--- src/rtl/seg_pkg.sv ---
// Shared constants for seven-segment receivers: glyph patterns, error codes,
// digit-select encodings and the frame-assembly state type.
package seg_pkg;

   // Active-high segment patterns, bit6..0 = a,b,c,d,e,f,g
   localparam logic [6:0] SEG_0 = 7'b1111110;
   localparam logic [6:0] SEG_1 = 7'b0110000;
   localparam logic [6:0] SEG_2 = 7'b1101101;
   localparam logic [6:0] SEG_3 = 7'b1111001;
   localparam logic [6:0] SEG_4 = 7'b0110011;
   localparam logic [6:0] SEG_5 = 7'b1011011;
   localparam logic [6:0] SEG_6 = 7'b1011111;
   localparam logic [6:0] SEG_7 = 7'b1110000;
   localparam logic [6:0] SEG_8 = 7'b1111111;
   localparam logic [6:0] SEG_9 = 7'b1110011;

   // Error causes reported on err_code
   localparam logic [1:0] ERR_NONE  = 2'd0;
   localparam logic [1:0] ERR_GLYPH = 2'd1;
   localparam logic [1:0] ERR_RANGE = 2'd2;
   localparam logic [1:0] ERR_SEL   = 2'd3;

   // Digit-select encodings
   localparam logic [1:0] SEL_BLANK   = 2'b00;
   localparam logic [1:0] SEL_UNITS   = 2'b01;
   localparam logic [1:0] SEL_TENS    = 2'b10;
   localparam logic [1:0] SEL_ILLEGAL = 2'b11;

   typedef enum logic [0:0] {
      S_TENS  = 1'b0,
      S_UNITS = 1'b1
   } state_t;

   // True when the select strobes exactly one digit
   function automatic logic sel_is_onehot(input logic [1:0] sel);
      return (sel == SEL_UNITS) || (sel == SEL_TENS);
   endfunction

   // Reassemble tens/units into a 5-bit value (tens is 0 or 1, so max 19)
   function automatic logic [4:0] join_digits(input logic [3:0] tens,
                                              input logic [3:0] units);
      return ({1'b0, tens} * 5'd10) + {1'b0, units};
   endfunction

endpackage

--- src/rtl/seg_glyph_decode.sv ---
// Combinational seven-segment glyph decoder: pattern -> {glyph_ok, digit}.
// Any pattern outside the ten decimal glyphs reports glyph_ok = 0, digit = 0.
module seg_glyph_decode
   import seg_pkg::*;
(
   input  logic [6:0] seg,
   output logic       glyph_ok,
   output logic [3:0] digit
);

   // Map each recognised glyph to its decimal value
   always_comb begin
      glyph_ok = 1'b1;
      digit    = 4'd0;
      case (seg)
         SEG_0:   digit = 4'd0;
         SEG_1:   digit = 4'd1;
         SEG_2:   digit = 4'd2;
         SEG_3:   digit = 4'd3;
         SEG_4:   digit = 4'd4;
         SEG_5:   digit = 4'd5;
         SEG_6:   digit = 4'd6;
         SEG_7:   digit = 4'd7;
         SEG_8:   digit = 4'd8;
         SEG_9:   digit = 4'd9;
         default: begin
            glyph_ok = 1'b0;
            digit    = 4'd0;
         end
      endcase
   end

endmodule

--- src/rtl/seg_scan_decoder.sv ---
// Receive side of a two-digit multiplexed seven-segment bus. Registers the
// bus, debounces each strobed digit, decodes the glyph and reassembles the
// tens/units pair into a 4-bit value, flagging glyph, range and select errors.
module seg_scan_decoder
   import seg_pkg::*;
#(
   parameter int unsigned STABLE_CYCLES = 2
)
(
   input  logic       clk,
   input  logic       rst_n,
   input  logic [6:0] seg,
   input  logic [1:0] dig_sel,
   output logic [3:0] num,
   output logic       num_valid,
   output logic       err,
   output logic [1:0] err_code
);

   // Counter value on the accepting cycle, and the value one cycle earlier
   localparam logic [3:0] ACCEPT_CNT = 4'(STABLE_CYCLES);
   localparam logic [3:0] ACCEPT_PRE = 4'(STABLE_CYCLES - 1);

   logic [6:0] seg_r;
   logic [1:0] sel_r;
   logic [6:0] seg_prev_r;
   logic [1:0] sel_prev_r;
   logic [3:0] cnt_r;
   logic [3:0] cnt_s;
   logic       accept_s;
   logic       glyph_ok_s;
   logic [3:0] digit_s;
   logic [4:0] value_s;
   state_t     state_r;
   state_t     state_s;
   logic [3:0] tens_r;
   logic [3:0] tens_s;
   logic [3:0] num_r;
   logic [3:0] num_s;
   logic       num_valid_r;
   logic       num_valid_s;
   logic       err_r;
   logic       err_s;
   logic [1:0] err_code_r;
   logic [1:0] err_code_s;

   // Capture the bus and keep one cycle of history for the stability compare
   always_ff @(posedge clk or negedge rst_n) begin
      if (!rst_n) begin
         seg_r      <= 7'd0;
         sel_r      <= 2'b00;
         seg_prev_r <= 7'd0;
         sel_prev_r <= 2'b00;
      end else begin
         seg_r      <= seg;
         sel_r      <= dig_sel;
         seg_prev_r <= seg_r;
         sel_prev_r <= sel_r;
      end
   end

   // Next stability count and the single accept per uninterrupted hold
   always_comb begin
      cnt_s    = 4'd0;
      accept_s = 1'b0;
      if (sel_is_onehot(sel_r)) begin
         if ((seg_r == seg_prev_r) && (sel_r == sel_prev_r)) begin
            cnt_s    = (cnt_r == 4'd15) ? 4'd15 : (cnt_r + 4'd1);
            // Only the step into ACCEPT_CNT accepts; saturation never re-fires
            accept_s = (cnt_r == ACCEPT_PRE);
         end else begin
            cnt_s    = 4'd1;
            accept_s = (ACCEPT_CNT == 4'd1);
         end
      end else begin
         cnt_s    = 4'd0;
         accept_s = 1'b0;
      end
   end

   // Stability counter register
   always_ff @(posedge clk or negedge rst_n) begin
      if (!rst_n) begin
         cnt_r <= 4'd0;
      end else begin
         cnt_r <= cnt_s;
      end
   end

   seg_glyph_decode u_glyph (
      .seg      (seg_r),
      .glyph_ok (glyph_ok_s),
      .digit    (digit_s)
   );

   // Frame assembly: next state, stored tens and the output pulses
   always_comb begin
      state_s     = state_r;
      tens_s      = tens_r;
      num_s       = num_r;
      num_valid_s = 1'b0;
      err_s       = 1'b0;
      err_code_s  = err_code_r;
      value_s     = join_digits(tens_r, digit_s);
      if (sel_r == SEL_ILLEGAL) begin
         // No accept can coincide with an illegal select, so SEL wins outright
         err_s      = 1'b1;
         err_code_s = ERR_SEL;
         state_s    = S_TENS;
      end else if (accept_s && (sel_r == SEL_TENS)) begin
         if (!glyph_ok_s) begin
            err_s      = 1'b1;
            err_code_s = ERR_GLYPH;
            state_s    = S_TENS;
         end else if (digit_s <= 4'd1) begin
            tens_s  = digit_s;
            state_s = S_UNITS;
         end else begin
            err_s      = 1'b1;
            err_code_s = ERR_RANGE;
            state_s    = S_TENS;
         end
      end else if (accept_s && (sel_r == SEL_UNITS)) begin
         case (state_r)
            S_UNITS: begin
               state_s = S_TENS;
               if (!glyph_ok_s) begin
                  err_s      = 1'b1;
                  err_code_s = ERR_GLYPH;
               end else if (value_s <= 5'd15) begin
                  num_s       = value_s[3:0];
                  num_valid_s = 1'b1;
               end else begin
                  err_s      = 1'b1;
                  err_code_s = ERR_RANGE;
               end
            end
            S_TENS: begin
               // A units digit with no tens yet is dropped to resynchronise
               state_s = S_TENS;
            end
            default: begin
               state_s = S_TENS;
            end
         endcase
      end else begin
         state_s = state_r;
      end
   end

   // FSM state, stored tens and registered outputs
   always_ff @(posedge clk or negedge rst_n) begin
      if (!rst_n) begin
         state_r     <= S_TENS;
         tens_r      <= 4'd0;
         num_r       <= 4'd0;
         num_valid_r <= 1'b0;
         err_r       <= 1'b0;
         err_code_r  <= ERR_NONE;
      end else begin
         state_r     <= state_s;
         tens_r      <= tens_s;
         num_r       <= num_s;
         num_valid_r <= num_valid_s;
         err_r       <= err_s;
         err_code_r  <= err_code_s;
      end
   end

   assign num       = num_r;
   assign num_valid = num_valid_r;
   assign err       = err_r;
   assign err_code  = err_code_r;

endmodule
--- config.mk ---
export PLATFORM = ihp-sg13g2
export DESIGN_NAME = seg_scan_decoder
export DESIGN_NICKNAME = d
export VERILOG_FILES = /design/src/rtl/seg_pkg.sv /design/src/rtl/seg_glyph_decode.sv /design/src/rtl/seg_scan_decoder.sv
export SDC_FILE = /design/constraint.sdc
export NUM_CORES = 1
export LEC_CHECK = 0
export BUFFER_PORTS_ARGS = -buffer_cell sg13g2_buf_2
export CAP_MARGIN = 20
export CORE_MARGIN = 18
export CORE_UTILIZATION = 30
export CTS_CLUSTER_SIZE = 7
export DETAILED_ROUTE_END_ITERATION = 10
export PLACE_DENSITY = 0.44
export SLEW_MARGIN = 15
export SYNTH_ARGS = -nofsm -noshare
export SYNTH_HDL_FRONTEND = slang
export SYNTH_SLANG_ARGS = --single-unit
--- constraint.sdc ---
create_clock -name clk -period 1.5 [get_ports clk]
set_input_delay 0.075 -clock clk [delete_from_list [all_inputs] [get_ports clk]]
set_output_delay 0.075 -clock clk [all_outputs]
set_load 0.1 [all_outputs]
==> results of run 1 <==
==> layout make-up <==
type / instances / area, um^2 / area share (%)
Clock inverter: 5 / 27.22 / 0.6893
Sequential cell: 35 / 1727 / 43.75
Clock buffer: 11 / 145.2 / 3.676
Timing Repair Buffer: 71 / 653.2 / 16.54
Inverter: 6 / 32.66 / 0.8272
Multi-Input combinational cell: 122 / 1363 / 34.51
==> metrics by stage <==
stage	worst slack (ps)	setup TNS, ps	total power [W]	instances	cell area [um^2]
after global routing	-108.0	-579.6	0.001998	250	3948
after detailed placement	-59.74	-222.9	0.001424	208	3484
after floorplan	-52.28	-209.1	0.001390	171	3277
after global placement	-36.12	-140.5	0.001422	208	3484
after CTS	2.475	0	0.001932	241	3876
final	16.16	0	0.001914	250	3948
==> worst paths after layout <==
check / end / start / depth (start not counted)
hold / removal: err_code[0]$_DFFE_PN0P_ / rst_n / 1
setup reg to reg: num[3]$_DFFE_PN0P_ / seg_r[2]$_DFF_PN0_ / 8
setup / recovery: num[3]$_DFFE_PN0P_ / seg_r[2]$_DFF_PN0_ / 8
hold reg to reg: seg_prev_r[5]$_DFF_PN0_ / seg_r[5]$_DFF_PN0_ / 0
max in group asynchronous: seg_r[3]$_DFF_PN0_ / rst_n / 2
min in group clk: seg_prev_r[5]$_DFF_PN0_ / seg_r[5]$_DFF_PN0_ / 0
==> power breakdown <==
group / internal, W / switching [W]
sequential: 0.00127 / 0.0000178
combinational: 0.0000638 / 0.0000780
clock: 0.000245 / 0.000235
==> worst reg2reg max path: stages, from the launching register on <==
cell	delay [ps]
sg13g2_dfrbpq_2	220
sg13g2_nand3b_1	140
sg13g2_nor4_2	200
sg13g2_a221oi_1	90
sg13g2_o21ai_1	140
sg13g2_nand3_1	120
sg13g2_a221oi_1	170
sg13g2_buf_2	140
sg13g2_mux2_1	160
==> what timing repair did <==
item,CTS,global route
pin swaps,3,8
gates resized for setup,5,4
endpoints found under the hold margin,9,0
setup endpoints to repair,4,6
hold buffers,9,0
setup buffers,8,9
==> sequential cells by signal, indices dropped and copies added (netlist names) <==
name and count:
seg_prev_r 7, seg_r 7, cnt_r 4, num 4, tens_r 4, err_code 2
sel_prev_r 2, sel_r 2, err 1, num_valid 1, state_r 1
==> cell families (layout without fill, tap and decap cells) <==
family	Yosys count	in the layout	synth area share [%]
AO/OA/AOI/OAI	31	31	9.756
XOR/XNOR	19	19	8.426
buffers and inverters	14	93	6.264
flip-flops	35	35	52.38
multiplexers	6	6	3.326
AND/OR/NAND/NOR	66	66	19.84
==> layout by cell type (no fill, tap or decap), drive strengths merged, types with 8 or more instances in the layout <==
| cell | netlist | layout |
|---|---|---|
| buf | 8 | 73 |
| dfrbpq | 35 | 35 |
| xnor2 | 17 | 17 |
| a21oi | 14 | 14 |
| nand2 | 13 | 13 |
| inv | 6 | 11 |
| nor2 | 9 | 9 |
| dlygate4sd3 | 0 | 9 |
| nand3 | 8 | 8 |
| o21ai | 8 | 8 |
| nor3 | 8 | 8 |
==> routing by layer <==
| metal | wire (um) | track usage, % |
|---|---|---|
| Metal2 | 3079 | 10.85 |
| Metal3 | 2442 | 6.591 |
| Metal4 | 107 | 0 |
| Metal5 | 0 | 0 |
==> results, run 1 <==
- The count of pins over their slew limit is 0.
- The most used flip-flop cell after synthesis is sg13g2_dfrbpq_1.
- In this run the worst hold path is classified as in2async.
- The kind of cell adding the most delay to the critical path is simple AND/OR/NAND/NOR gates.
- The register-to-register setup slack is approximately 16 ps.
- The max-fanout violation count is 0.
- The clock period minus final worst setup slack is 1484 ps.
- Yosys attributes the largest share of cell area to sg13g2_dfrbpq_1 (52%), sg13g2_xnor2_1 (7.5%), sg13g2_a21oi_1 (3.9%).
- The number of different library cells used by synthesis comes to 30.
- From synthesis to final layout, the design area changed by 20.62%.
- The leftover overflow at the end of global routing is 0.
- In this run the mean area of a mapped cell was 19.14 um^2.
- The leakage power is 435.8 nW.
- The largest fanout of any net on the critical path is 8.
- The deepest level of the CTS H-tree is 3.
- The area share of the largest cell type after synthesis is approximately 52%.
- The routed layout has 1,453 vias.
- The number of buffers and inverters on the critical path is 1.
- The standard cell core area is 10,630 um^2.
- The number of vias per cell is 5.812.
- The global placer's final weighted congestion is 0.4647.
- The die is 140.5 um wide.
- The proportion of synthesized chip area in sequential cells is 52.38%.
- The clock passes through at most 2 buffers.
- For this run, design rule violations remaining after detail routing come to 0.
- The type of element capturing the critical path is a flop.
- CTS saw 35 sinks.
- The overall global routing resource usage is 4.232%.
- The post-synthesis cell count is 171.
- The run finished with clean final reports.
- After legalization and detailed placement, the total HPWL measured 4094 um.
- The number of clock buffers inserted by TritonCTS is 9.
- The cell area that synthesis handed to floorplanning was 3273 um^2.
- The number of nets in the layout is 256.
- The most numerous cell in the Yosys netlist is sg13g2_dfrbpq_1.
- The clock-pin slew of the registers on the worst-case setup and hold paths is 50 ps.
- The iteration-0 DRC count of the detailed router is 103.
- On the critical path, the stage with the largest delay is an instance of sg13g2_dfrbpq_2.
- The critical path goes through nand3b_1, nor4_2, a221oi_1, o21ai_1, nand3_1, a221oi_1, buf_2, mux2_1.
- Port buffering added 18 buffers.
- Setup violations remaining at the end of the flow were counted as 0.
- The via count of the first global-routing pass is 1,474.
- TritonCTS built the clock tree.
- By instance count, the cell type seen most on the critical path is sg13g2_a221oi_1.
- The total of fill cells in the finished design is slightly below 700.
- The largest voltage drop on the vdd net is 3.375 mV.
- Headroom to the max-slew limit came out at 90.44%.
- The starting density of the core is around 31%.
- The final core area utilization is 37.14%.
- At the pin with the least slew margin, the transition time is around 240 ps.
- The die is 140.5 um tall.
- The area of the die is 19,730 um^2.
- The number of nets with antenna violations after detailed routing is 0.
- The worst hold margin is 96.83 ps.
- The number of warnings issued by yosys is 1.
- The type of element launching the critical path is a flop.
- In this design, the stage delay of the slowest critical-path cell is 220 ps.
- Row generation in the floorplan step produced 27 rows.
- For the worst-skew pair, the clock arrives at the later sink with an insertion delay of 230 ps.
- Max-cap violations in this run came to 0.
- Entering global routing, the biggest net connects 9 pins.
- On the final layout, the worst clock skew is 9.652 ps.
- The post-detailed-route wirelength per cell is 22.52 um.
- The layout cell share with drive strength beyond 1 is roughly 18%.
- The total wirelength of the detailed-routed design is 5629 um.
- The cell at the root of the clock tree is sg13g2_buf_4.
- For the worst setup path, the data required time is 1620 ps.
- Synthesis produced a netlist with a net count of 182.
- Dividing the final minimum period by the clock period gives a little over nine tenths.
- The number of top-level design ports is 19.
- The first global-routing pass estimated 9043 um of wire.
- Counting flops and latches in the post-synthesis netlist gives 35.
- Static timing analysis puts the maximum clock frequency at 0.6739 GHz.
- The number of antenna diodes in the final layout is 0.
- By count the netlist is led by sg13g2_dfrbpq_1 (35), sg13g2_xnor2_1 (17), sg13g2_a21oi_1 (14), sg13g2_nand2_1 (13), sg13g2_nor2_1 (9).
- The final hold violation count came to 0.
- Data on the critical path arrives at its endpoint at 1600 ps.
- For this design the ratio of total power to cell area is 484.9 nW/um^2.
- The number of optimization iterations in the first detailed-route pass is 4.
- The category of the most critical setup path is reg2reg.
- The largest area contributor in the synthesized netlist is sg13g2_dfrbpq_1.
- The initial antenna violation count was 0.
- The well-tap cell count is 0.
- Setup repair after global routing could not meet its margin everywhere.
(Power assumes the default switching activity.)
==> run 2: changes to the inputs <==
Settings changed: MAX_ROUTING_LAYER set to Metal4, PLACE_DENSITY 0.44 to 0.57.
Clock period 1.5 ns to 1.4 ns, I/O delays scaled along.
==> run 2 against run 1 <==
Net effect:
- the run now ends with setup timing unresolved
- clock-buffer cell count is the same
- worst setup slack worse by 120 ps
- cell count up 9.6%
- critical endpoint is now num[1]$_DFFE_PN0P_
- largest cell class unchanged
- fmax fell by 1.0%
- sequential power rose by 8%
- largest power group unchanged
- via count grew 4.0%
- cell area up 6.8%
==> results, run 2 (synthesized netlist as in run 1, its figures left out) <==
- The run finished, with violations left.
- The final reports fail on setup timing.
- The max-fanout violation count is 0.
- The iteration-0 DRC count of the detailed router is 47.
- The analysis attributes to cell leakage a power of 422.0 nW.
- The final core area utilization is 39.65%.
- The total power density per cell area is a little under 500 nW/um^2.
- The clock-pin slew of the registers on the worst-case setup and hold paths is 40 ps.
- The total setup violations reported at the end of the flow is 4.
- Clock latency on the worst-skew pair, taken at its later pin, is 230 ps.
- Buffers inserted during clock tree synthesis total 9.
- The standard cell core area is 10,630 um^2.
- The via count of the first global-routing pass is 1,616.
- TritonCTS built the clock tree.
- CTS built an H-tree with a depth of 3.
- The vertical extent of the die is 140.5 um.
- The critical path required time is approximately 1500 ps.
- Counting every sink on the clock net gives 35.
- The worst setup path is captured at a flop.
- The die is about 140 um wide.
- Setup repair after global routing could not meet its margin everywhere.
- Timing would allow up to about 0.67 GHz.
- The combined area of the multi-input logic cells is between 1000 and 1500 um^2.
- The number of vias per cell is 5.515.
- The critical path in this run is classified as reg2reg.
- Before CTS, the worst setup slack after placement is -128.1 ps.
- The type of element launching the critical path is a flop.
- Across every metal layer, demand over resource in global routing totals ~5.7%.
- Fill cells in the final layout number between 600 and 700.
- Leaving out fill and tap cells, the most frequent cell in the layout is sg13g2_buf_1.
- On the final layout, the worst hold slack is 60.55 ps.
- The well-tap cell count is 0.
- At the end of routability-driven placement, the weighted congestion stood at 0.5714.
- Cells with a size suffix above 1 make up 22.63% of the layout.
- The floorplan step defined a die boundary enclosing 19,730 um^2.
- Of all nets on the critical path, the largest fanout is 7.
- Leaving out fill and tap cells, the most frequent cells in the layout are sg13g2_buf_1 (59), sg13g2_dfrbpq_1 (28), sg13g2_buf_2 (28).
- The worst reg2reg path depth is 8.
- After layout, the worst setup slack is -99.57 ps.
- In this run the deepest clock path goes through 2 buffers.
- The leftover overflow at the end of global routing is 0.
- The number of optimization iterations in the first detailed-route pass is 4.
- In the final layout, the registers with the most flip-flops are seg_prev_r (7), seg_r (7).
- The flip-flop and latch area is about 1700 um^2.
- The placed cell count is 231.
- The tree is rooted in a sg13g2_buf_4.
- The worst-case clock skew is 6.362 ps.
- 0 antenna diodes ended up in the layout.
- The finished layout holds 274 standard cells, fillers aside.
- For this run, design rule violations remaining after detail routing come to 0.
- The final hold violation count came to 0.
- The final critical path takes up 107.1% of the cycle.
- The worst-case IR drop observed on VDD is 4.569 mV.
- The area added between synthesis and finish is 28.77%.
- Measured against its own limit, the worst slew margin works out to roughly 91%.
- At the pin with the least slew margin, the transition time is 229.9 ps.
- The final design area excluding fillers is 4215 um^2.
- After the last flow step, the layout net total stands at 280.
- 19 I/O pins were placed.
- Wires add up to 5607 um.
- The post-detailed-route wirelength per cell is 20.46 um.
- The count of buffers added on input and output ports is 18.
- Once the floorplan was initialized, standard cells occupied approximately 30% of the core.
- The floorplan has 27 rows.
- The number of max-capacitance violations reported is 0.
- The initial antenna violation count is 0.
- The global-route wire length before repair is 9064 um.
- The HPWL after detailed placement is 3947 um.
- The detail route stage leaves a number of antenna-violating nets equal to 0.
- The type of the worst min-delay path is in2async.
- Entering global routing, the biggest net connects 9 pins.
- The worst path in the final design needs a cycle of 1500 ps, including I/O delays and setup.
- The routed layout has about 1,500 vias.
- The placed standard-cell area is ~3700 um^2.
- The count of pins over their slew limit came to 0.
- The worst path arrival time is roughly 1600 ps.
==> run 2: cell count changes in the layout (fill, tap and decap cells not counted), moves of 3 or more <==
cell / change
sg13g2_a21oi_1: -3
sg13g2_a21oi_2: +3
sg13g2_buf_1: +18
sg13g2_buf_2: +6
sg13g2_nor4_1: -4
sg13g2_nor4_2: +4
==> run 2: per-layer routing <==
layer	track usage, %	share of wire (%)	up-vias	routed length, um
Metal3	7.256	45	33	2535
Metal1	-	-	834	-
Metal2	9.309	52	644	2888
Metal5	-	0	-	0
Metal4	0.1187	3.3	0	183
==> run 2: timing repair <==
action                                 in CTS  in global routing
setup endpoints to repair                  10                 12
pin swaps                                   7                 12
setup buffers                              17                  4
hold buffers                                9                  0
endpoints found under the hold margin       9                  0
gates resized for setup                    12                 11
==> run 2: critical path, cell delays in order (launching register included) <==
cell and delay [ps]:
sg13g2_dfrbpq_2 210, sg13g2_nand2b_2 140, sg13g2_o21ai_1 170, sg13g2_a221oi_1 140, sg13g2_o21ai_1 140, sg13g2_nand3_1 110, sg13g2_a221oi_1 160, sg13g2_buf_2 140
sg13g2_mux2_1 160
==> run 2: power breakdown <==
part           switching, W  total (W)  internal (W)
registers         0.0000195    0.00139       0.00137
clock network      0.000244   0.000506      0.000262
logic             0.0000909   0.000170     0.0000786
==> run 2: cell type report <==
class                   instances  share of cell area [%]
clock inverters                 5                  0.6457
flip-flops and latches         35                   40.98
multi-input cells             122                   34.27
repair buffers                 95                   19.89
clock buffers                  11                   3.444
inverters                       6                  0.7749
==> run 2: path summary, 6_finish.rpt <==
kind | startpoint | endpoint | slack [ps]
hold reg to reg | seg_r[4]$_DFF_PN0_ | seg_prev_r[4]$_DFF_PN0_ | 260
hold / removal | rst_n | seg_prev_r[1]$_DFF_PN0_ | 60
setup reg to reg | seg_r[3]$_DFF_PN0_ | num[1]$_DFFE_PN0P_ | -100
min in group clk | seg_r[4]$_DFF_PN0_ | seg_prev_r[4]$_DFF_PN0_ | 260
max in group asynchronous | rst_n | tens_r[0]$_DFFE_PN0P_ | 930
setup / recovery | seg_r[3]$_DFF_PN0_ | num[1]$_DFFE_PN0P_ | -100
==> run 2: per-stage QoR <==
stage	setup TNS (ps)	power [W]
CTS	-266.7	0.002073
detailed placement	-660.9	0.001532
global route	-1145	0.002138
global placement	-522.3	0.001531
finish	-394.6	0.002062
floorplan	-609.1	0.001491
==> run 3: changes to the inputs <==
Settings changed: SKIP_CTS_REPAIR_TIMING set to 1.
==> run 3 against run 2 <==
Net effect:
- the flow still finishes with violations (setup timing)
- flip-flop and latch count stayed put
- first-iteration DRC count is 13% lower
- via count is 3.7% lower
- utilization is 0.89 points lower
- clock skew is 2.3 ps higher
- hold slack better by 2.9 ps
- critical path depth stayed put
- critical path type unchanged
- largest power group unchanged
- highest routed layer unchanged
==> results, run 3 (synthesized netlist as in run 1, its figures left out) <==
- Of the cells placed in the final design, the portion with a size suffix greater than 1 is 20.75%.
- The clock-pin slew of the registers on the worst-case setup and hold paths is 40 ps.
- The checks that failed: setup timing.
- The initial utilization of the core area, before any placement, comes to 30.79%.
- The worst-case clock skew is 8.640 ps.
- Setup violations remaining at the end of the flow were counted as 4.
- The final route contains 1,455 vias.
- The type of element capturing the critical path is a flop.
- The die is between 100 and 150 um wide.
- The largest registers in the layout are seg_prev_r (7), seg_r (7).
- The number of antenna diodes in the final layout is 0.
- Setup repair after global routing could not meet its margin everywhere.
- In this run the power density over the cells is 498.4 nW/um^2.
- The first global-routing pass estimated 8460 um of wire.
- For the pin with the worst max-slew slack, the measured transition is ~230 ps.
- The highest achievable clock rate is 0.6675 GHz.
- The run finished, with violations left.
- The number of clock buffers inserted by TritonCTS is 9.
- In this run the static leakage power is 427.4 nW.
- The cell at the root of the clock tree is sg13g2_buf_4.
- The max-fanout violation count came to 0.
- The standard cell core area is 10,630 um^2.
- The number of remaining DRC errors is 0.
- The number of rows created at floorplan is 27.
- Buffers placed on the I/O ports in this run total 18.
- Global routing consumed, over all layers together, 5.404% of the routing resources.
- The final core area utilization is about 39%.
- The number of max-capacitance violations reported is 0.
- The flip-flop and latch area is 1727 um^2.
- The floorplan step defined a die boundary enclosing a little under 20,000 um^2.
- The vertical extent of the die is 140.5 um.
- STA puts the critical path data arrival time at between 1500 and 2000 ps.
- Entering global routing, the biggest net connects 9 pins.
- The type of the worst min-delay path is in2async.
- The deepest level of the CTS H-tree is 3.
- The final hold violation count is 0.
- In the final layout, the multi-input gates occupy 1421 um^2.
- The placed cell count is 231.
- The largest voltage drop on the vdd net is 4.900 mV.
- The number of nets with antenna violations after detailed routing is 0.
- The global routing stage identified its most utilized layer as Metal2.
- The critical path required time is 1510 ps.
- In the layout the commonest cells are sg13g2_buf_1 (53), sg13g2_dfrbpq_1 (28), sg13g2_buf_2 (25).
- CTS saw 35 sinks.
- In this run the tightest slew margin relative to its limit is 90.91%.
- The Metal3 track demand over resource is 7.058%.
- After routing the design area is 4121 um^2.
- The layout has 680 filler cells.
- After detailed placement, the total cell area comes to approximately 3700 um^2.
- The detailed router finished its first iteration with 41 violations.
- The post-route non-filler standard cell count is 265.
- The initial antenna violation count was 0.
- The via count of the first global-routing pass was 1,503.
- Summed over all layers, the routed wires come to 5456 um.
- The HPWL after detailed placement is slightly below 4000 um.
- After detailed routing, the number of vias per cell comes to 5.491.
- STA classifies the critical path startpoint as a flop.
- The later pin in the worst-skew pair is clocked with a latency of 230 ps.
- The final layout contains between 200 and 300 nets.
- The largest fanout of any net on the critical path is 8.
- The area added between synthesis and finish is 25.89%.
- The worst-case setup margin in the final layout is -98.02 ps.
- The post-detailed-route wirelength per cell is a little over 20 um.
- The clock period minus final worst setup slack is 1498 ps.
- For this floorplan the total number of well-tap instances is 0.
- Hold is met by between 60 and 70 ps.
- The count of pins over their slew limit was 0.
- The number of top-level design ports is 19.
- The critical path in this run is classified as reg2reg.
- The final critical path takes up 107.0% of the cycle.
- The number of optimization iterations in the first detailed-route pass is 4.
- The leftover overflow at the end of global routing is 0.
- In the global route stage, Metal4 resource usage came out at 0%.
- At the end of routability-driven placement, the weighted congestion stood at 0.5714.
- TritonCTS built the clock tree.
- The maximum buffer depth of the clock tree is 2.
- The most frequent standard cell in the layout excluding fill and tap cells is sg13g2_buf_1.
- The final total negative setup slack is -389.5 ps.
- For this run, global-route usage on Metal2 was measured as 8.620%.
-- run 3: cell count changes in the layout (fill, tap and decap cells not counted) --
cell            before  now
sg13g2_and4_1        1    2
sg13g2_buf_2        28   25
sg13g2_a21oi_1      11   13
sg13g2_nor4_1        0    1
sg13g2_nor4_2        6    5
sg13g2_buf_1        59   53
sg13g2_a21oi_2       3    1
sg13g2_and4_2        1    0
-- run 3: critical path: stages, from the launching register on --
cell             delay (ps)
sg13g2_dfrbpq_2         220
sg13g2_nand2b_2         150
sg13g2_o21ai_1          160
sg13g2_a221oi_1         130
sg13g2_o21ai_1          140
sg13g2_nand3_1          110
sg13g2_a221oi_1         160
sg13g2_buf_2            140
sg13g2_mux2_1           160
-- run 3: power by group --
group          total [W]  switching (W)  internal (W)
registers        0.00139      0.0000202       0.00137
clock network   0.000508       0.000245      0.000262
logic           0.000160      0.0000862     0.0000734
-- run 3: layer usage --
metal | vias to the layer above | wire (um)
Metal1 | 813 | -
Metal4 | 0 | 118
Metal2 | 623 | 2905
Metal5 | - | 0
Metal3 | 19 | 2432
-- run 3: final cells by class --
class | count | area share (%)
inverters | 6 | 0.7926
clock buffers | 11 | 3.523
multi-input cells | 122 | 34.48
repair buffers | 86 | 18.63
clock inverters | 5 | 0.6605
flip-flops and latches | 35 | 41.92
-- run 3: worst paths after layout --
kind                       slack [ps]                      end               start  depth (start not counted)
min reg2reg                       260  seg_prev_r[4]$_DFF_PN0_  seg_r[4]$_DFF_PN0_                          0
min                                60  seg_prev_r[1]$_DFF_PN0_               rst_n                          1
max reg2reg                      -100       num[1]$_DFFE_PN0P_  seg_r[3]$_DFF_PN0_                          8
max                              -100       num[1]$_DFFE_PN0P_  seg_r[3]$_DFF_PN0_                          8
min in group clk                  260  seg_prev_r[4]$_DFF_PN0_  seg_r[4]$_DFF_PN0_                          0
max in group asynchronous         930    tens_r[0]$_DFFE_PN0P_               rst_n                          3
-- run 3: stage by stage --
step           setup WS, ps  total power (W)
6_report             -98.02         0.002054
5_1_grt              -187.3         0.002129
4_1_cts              -139.0         0.002042
3_5_place_dp         -128.1         0.001532
3_3_place_gp         -125.3         0.001531
2_1_floorplan        -152.3         0.001491
